**src/rtl/pulse_shortener_pkg.sv**
```systemverilog
// Shared definitions for the pulse shortener: FSM encodings and counter sizing.
package pulse_shortener_pkg;

   localparam logic [1:0] ST_IDLE     = 2'd0;
   localparam logic [1:0] ST_ACTIVE   = 2'd1;
   localparam logic [1:0] ST_WAIT_LOW = 2'd2;
   localparam logic [1:0] ST_HOLDOFF  = 2'd3;

   typedef enum logic [1:0] {
      S_IDLE     = ST_IDLE,
      S_ACTIVE   = ST_ACTIVE,
      S_WAIT_LOW = ST_WAIT_LOW,
      S_HOLDOFF  = ST_HOLDOFF
   } ps_state_e;

   function automatic int ps_cnt_width(input int pulse_length, input int holdoff);
      int m;
      m = (pulse_length > holdoff) ? pulse_length : holdoff;
      return (m + 1 > 1) ? $clog2(m + 1) : 1;
   endfunction

endpackage

```
**src/rtl/pulse_shortener_rising_edge_detector.sv**
```systemverilog
// Registered previous-value edge detector; prev clears on reset so a held-high
// input is seen as a rising edge at the first clock after release.
module rising_edge_detector (
   input  logic clock,
   input  logic reset,
   input  logic sig_in,
   output logic rise
);

   logic prev;

   always_ff @(posedge clock or posedge reset) begin
      if (reset) prev <= 1'b0;
      else       prev <= sig_in;
   end

   assign rise = sig_in & ~prev;

endmodule

```
**src/rtl/pulse_shortener.sv**
```systemverilog
// Regenerates a bounded pulse of at most PULSE_LENGTH cycles with a hold-off gap.
// Optional input-width measurement: define PULSE_SHORTENER_WIDTH_MEASURE_EN.
module pulse_shortener
   import pulse_shortener_pkg::*;
#(
   parameter int PULSE_LENGTH = 1,
   parameter int HOLDOFF      = 0,
   parameter int WIDTH_WIDTH  = 8
) (
   input  logic                   clock,
   input  logic                   reset,
   input  logic                   pulse_in,
   output logic                   pulse_out,
   output logic                   truncated,
   output logic                   dropped,
   output logic [WIDTH_WIDTH-1:0] width_value,
   output logic                   width_valid,
   output logic                   width_overflow
);

   localparam int CNT_W = ps_cnt_width(PULSE_LENGTH, HOLDOFF);
   localparam logic [CNT_W-1:0] PL_LOAD = CNT_W'(PULSE_LENGTH - 1);
   localparam logic [CNT_W-1:0] HO_LOAD = (HOLDOFF > 0) ? CNT_W'(HOLDOFF - 1) : '0;
   localparam logic [CNT_W-1:0] CNT_ONE = CNT_W'(1);

   ps_state_e        state, state_nxt;
   logic [CNT_W-1:0] cnt, cnt_nxt;
   logic             rise;
   logic             trunc_nxt;
   logic             drop_nxt;

   rising_edge_detector u_edge (
      .clock  (clock),
      .reset  (reset),
      .sig_in (pulse_in),
      .rise   (rise)
   );

   always_comb begin
      state_nxt = state;
      cnt_nxt   = cnt;
      trunc_nxt = 1'b0;
      drop_nxt  = 1'b0;
      unique case (state)
         S_IDLE: begin
            if (rise) begin
               state_nxt = S_ACTIVE;
               cnt_nxt   = PL_LOAD;
            end
         end
         S_ACTIVE, S_WAIT_LOW: begin
            if (!pulse_in) begin
               if (HOLDOFF == 0) begin
                  state_nxt = S_IDLE;
               end else begin
                  state_nxt = S_HOLDOFF;
                  cnt_nxt   = HO_LOAD;
               end
            end else if (state == S_ACTIVE) begin
               if (cnt == '0) begin
                  state_nxt = S_WAIT_LOW;
                  trunc_nxt = 1'b1;
               end else begin
                  cnt_nxt = cnt - CNT_ONE;
               end
            end
         end
         S_HOLDOFF: begin
            // Edges here are swallowed, including the one on the exiting clock.
            drop_nxt = rise;
            if (cnt == '0) state_nxt = S_IDLE;
            else           cnt_nxt   = cnt - CNT_ONE;
         end
         default: state_nxt = S_IDLE;
      endcase
   end

   always_ff @(posedge clock or posedge reset) begin
      if (reset) begin
         state     <= S_IDLE;
         cnt       <= '0;
         pulse_out <= 1'b0;
         truncated <= 1'b0;
         dropped   <= 1'b0;
      end else begin
         state     <= state_nxt;
         cnt       <= cnt_nxt;
         pulse_out <= (state_nxt == S_ACTIVE);
         truncated <= trunc_nxt;
         dropped   <= drop_nxt;
      end
   end

`ifdef PULSE_SHORTENER_WIDTH_MEASURE_EN
   localparam logic [WIDTH_WIDTH-1:0] W_MAX = '1;
   localparam logic [WIDTH_WIDTH-1:0] W_ONE = WIDTH_WIDTH'(1);

   logic [WIDTH_WIDTH-1:0] wcnt;
   logic                   wsat;
   logic                   meas_busy;
   logic                   meas_done;

   // Returns {saturated, count}; saturated sticks once an increment is lost.
   function automatic logic [WIDTH_WIDTH:0] sat_inc(input logic sat_in,
                                                    input logic [WIDTH_WIDTH-1:0] v);
      if (v == W_MAX) return {1'b1, v};
      return {sat_in, v + W_ONE};
   endfunction

   assign meas_busy = (state == S_ACTIVE) || (state == S_WAIT_LOW);
   assign meas_done = meas_busy && !pulse_in;

   always_ff @(posedge clock or posedge reset) begin
      if (reset) begin
         wcnt           <= '0;
         wsat           <= 1'b0;
         width_value    <= '0;
         width_valid    <= 1'b0;
         width_overflow <= 1'b0;
      end else begin
         width_valid <= meas_done;
         if (state == S_IDLE && rise) begin
            wcnt <= W_ONE;
            wsat <= 1'b0;
         end else if (meas_busy && pulse_in) begin
            {wsat, wcnt} <= sat_inc(wsat, wcnt);
         end
         if (meas_done) begin
            width_value    <= wcnt;
            width_overflow <= wsat;
         end
      end
   end
`else
   assign width_value    = '0;
   assign width_valid    = 1'b0;
   assign width_overflow = 1'b0;
`endif

endmodule
```
**config.mk**
```make
export PLATFORM = ihp-sg13g2
export DESIGN_NAME = pulse_shortener
export DESIGN_NICKNAME = d
export VERILOG_FILES = /design/src/rtl/pulse_shortener_pkg.sv /design/src/rtl/pulse_shortener_rising_edge_detector.sv /design/src/rtl/pulse_shortener.sv
export SDC_FILE = /design/constraint.sdc
export NUM_CORES = 1
export LEC_CHECK = 0
export ABC_AREA = 1
export BUFFER_PORTS_ARGS = -buffer_cell sg13g2_buf_4
export CAP_MARGIN = 5
export CORE_AREA = 20 20 83 86
export CTS_CLUSTER_DIAMETER = 30
export DETAILED_ROUTE_END_ITERATION = 8
export DIE_AREA = 0 0 103 106
export PLACE_DENSITY = 0.35
export SLEW_MARGIN = 10
export SYNTH_ARGS = -nofsm -noshare
export SYNTH_HDL_FRONTEND = slang
export SYNTH_SLANG_ARGS = --single-unit
```
**constraint.sdc**
```tcl
create_clock -name clock -period 0.8 [get_ports clock]
set_input_delay 0.04 -clock clock [delete_from_list [all_inputs] [get_ports clock]]
set_output_delay 0.04 -clock clock [all_outputs]
set_load 0.02 [all_outputs]
```
==> summary.md <==
| Metric | Value |
|---|---|
| Outcome | `complete, no violations` |
| Reg2Reg Depth | `2` |
| Final ANT Viol Nets | `0` |
| Placed Cells | `30` |
| Final GP Congestion | `roughly 0.5` |
| Startpoint type of the worst setup path | `primary input` |
| Ratio of cells with drive above 1 in the final layout | `0.371` |
| Clock-pin slew on the worst setup and hold paths | `about 0.040 ns` |
| Post-DP Area | `around 480 um^2` |
| Drt pass-1 iters | `2` |
| Reg-to-reg critical path startpoint | `state[0]` |
| Final setup skew | `approximately 0.00014 ns` |
| Worst path required time | `0.82 ns` |
| Critical path type | `in2reg` |
| Setup-failing EPs final | `0` |
| Via count | `137` |
| Sequential share of the synthesized area | `0.584` |
| Drt drc | `0` |
| Least-Margin Pin Slew | `around 0.14 ns` |
| Wire length on Metal2 | `around 390 um` |
| Leak | `203 nW` |
| Fmax | `roughly 1800 MHz` |
| H-tree Lvls | `1` |
| CP Max Fanout | `4` |
| Reg2reg end | `state[0]` |
| Peak supply drop | `between 1 and 1.5 mV` |
| Worst endpoint data arrival time | `~0.6 ns` |
| Well Taps | `0` |
| ANT cells | `0` |
| Power per cell area | `around 1000 mW/mm^2` |
| Layout Cells excl Fill | `35` |
| Die width | `103 um` |
| Total CTS buffers | `3` |
| Critical path origin | `pulse_in` |
| Ys Warns | `1` |
| Vias in the first global route | `between 150 and 200` |
| Num ports | `16` |
| Part of the cycle the worst path needs | `0.714` |
| Clock buffer depth | `2` |
| Crit path capture type | `flop` |
| Top cells by area, synth | `dfrbpq_1 (58%), buf_1 (17%), nor2_2 (5.2%), nand2_1 (3.5%), nand2b_2 (3.5%)` |
| Post-Layout Inst Area | `~530 um^2` |
| Avg Inst Size Synth | `roughly 16 um^2` |
| Post-Route WL | `791 um` |
| Die Ht | `approximately 110 um` |
| Final max-slew violation count | `0` |
| First-pass GRT wire length | `about 1200 um` |
| Metal4 Wirelength | `0 um` |
| I/O Buffers | `5` |
| CP Capture Point | `state[1]` |
| Seq cells post-synth | `5` |
| Reg2reg setup slack | `0.29 ns` |
| Vias/cell | `3.91` |
| Area share of the largest cell type after synthesis | `0.584` |
| Root Buffer | `buf_2` |
| Tot GR Track Use | `0.0119` |
| Starting Density | `0.111` |
| Max-Cap Viols | `0` |
| FILL cells | `roughly 290` |
| DPL Wire Length | `about 700 um` |
| Clk Latency, worst-skew pair | `~0.14 ns` |
| Gate Count Post-Synth | `26` |
| Largest net degree at the start of global routing | `6` |
| CTS Sinks | `5` |
| TritonCTS clock tree | `done` |
| Final min period | `0.571 ns` |
| Core area | `~0.0038 mm^2` |
| Max-fanout violation count | `0` |
| HP Class | `in2async` |
| Yosys cell types | `10` |
| Biggest area consumer among synthesized cells | `dfrbpq_1` |
| Unrepaired setup endpoints after global routing | `no` |
| Core Rows | `16` |
| CTS-repair resized insts | `0` |
| Metal3 wire len | `between 400 and 500 um` |
| Max-slew headroom | `0.945` |
| Setup_tns | `0 ns` |
| # nets final | `39` |
| DR WL/cell | `22.6 um` |
| Die area | `approximately 0.011 mm^2` |
| Initial antenna violation count | `0` |
| Starting DRC count in detailed routing | `1` |
| Layout overhead on the synthesized area | `27.3%` |
| Synthesized area | `between 400 and 500 um^2` |
| Fin. Hold Viols | `0` |
| Remaining Overflow, GRT | `0` |
stage by stage:
step,hold slack [ns],power (mW),utilization,setup WS (ns)
final,0.202,0.550,0.141,0.229
after global routing,0.207,0.578,0.141,0.195
after CTS,0.212,0.556,0.141,0.232
after detailed placement,0.147,0.411,0.128,0.302
after global placement,0.146,0.411,0.128,0.310
after floorplan,0.0722,0.404,-,0.280
critical path, stage by stage:
cell	delay, ns
dlygate4sd3_1	0.35
buf_4	0.10
nand2_1	0.05
nor2_1	0.05
area by class of cell:
class	count	area, um^2	area share
multi-input combinational	9	88.9	0.167
sequential	5	245	0.459
timing repair buffer	6	88.9	0.167
clock inverter	1	5.44	0.0102
inverter	1	5.44	0.0102
tie	10	72.6	0.136
clock buffer	3	27.2	0.0510
metal layers:
metal / vias to the layer above / part of all wire / GRT usage
Metal2: 58 / 0.49 / 0.0239
Metal3: 0 / 0.51 / 0.0237
Metal4: 0 / 0 / 0
Metal1: 79 / - / -
Metal5: - / 0 / 0
layout by cell type (no fill, tap or decap), drive strengths merged:
master,Yosys,layout
buf,10,8
dfrbpq,5,5
dlygate4sd3,0,1
inv,1,2
nand2,3,3
nand2b,1,1
nor2,4,4
nor2b,1,1
tielo,1,10
kinds of logic after synthesis:
logic type    share of synthesized area
simple gates                      0.212
buf+inv                           0.186
other cells                      0.0173
flops                             0.584
how the worst min path moves through the flow:
stage / startpoint / to / slack [ns] / depth (start not counted)
2_1_floorplan: pulse_in / u_edge.prev / 0.07 / 0
3_3_place_gp: pulse_in / u_edge.prev / 0.15 / 1
3_5_place_dp: pulse_in / u_edge.prev / 0.15 / 1
4_1_cts: reset / state[1] / 0.21 / 2
5_1_grt: reset / state[1] / 0.21 / 2
6_report: reset / state[1] / 0.20 / 2
what timing repair did:
item,4_1_cts,5_1_grt
hold buffers,1,0
setup buffers,0,0
endpoints found under the setup margin,0,0
endpoints found under the hold margin,1,0
power breakdown:
| part | internal (mW) | switching (mW) |
|---|---|---|
| Sequential | 0.350 | 0.00575 |
| Clock | 0.0772 | 0.0613 |
| Combinational | 0.0214 | 0.0345 |
| Total | 0.448 | 0.102 |
registers in the layout (all words and copies together), names as in the netlist:
name / cells
u_edge.prev: 1
truncated: 1
state: 2
dropped: 1
synthesized netlist by cell type, drive strengths merged:
| cell | number |
|---|---|
| buf | 10 |
| dfrbpq | 5 |
| nor2 | 4 |
| nand2 | 3 |
| inv | 1 |
| nand2b | 1 |
| nor2b | 1 |
| tielo | 1 |
No activity file was read; power rests on OpenSTA's default activity.
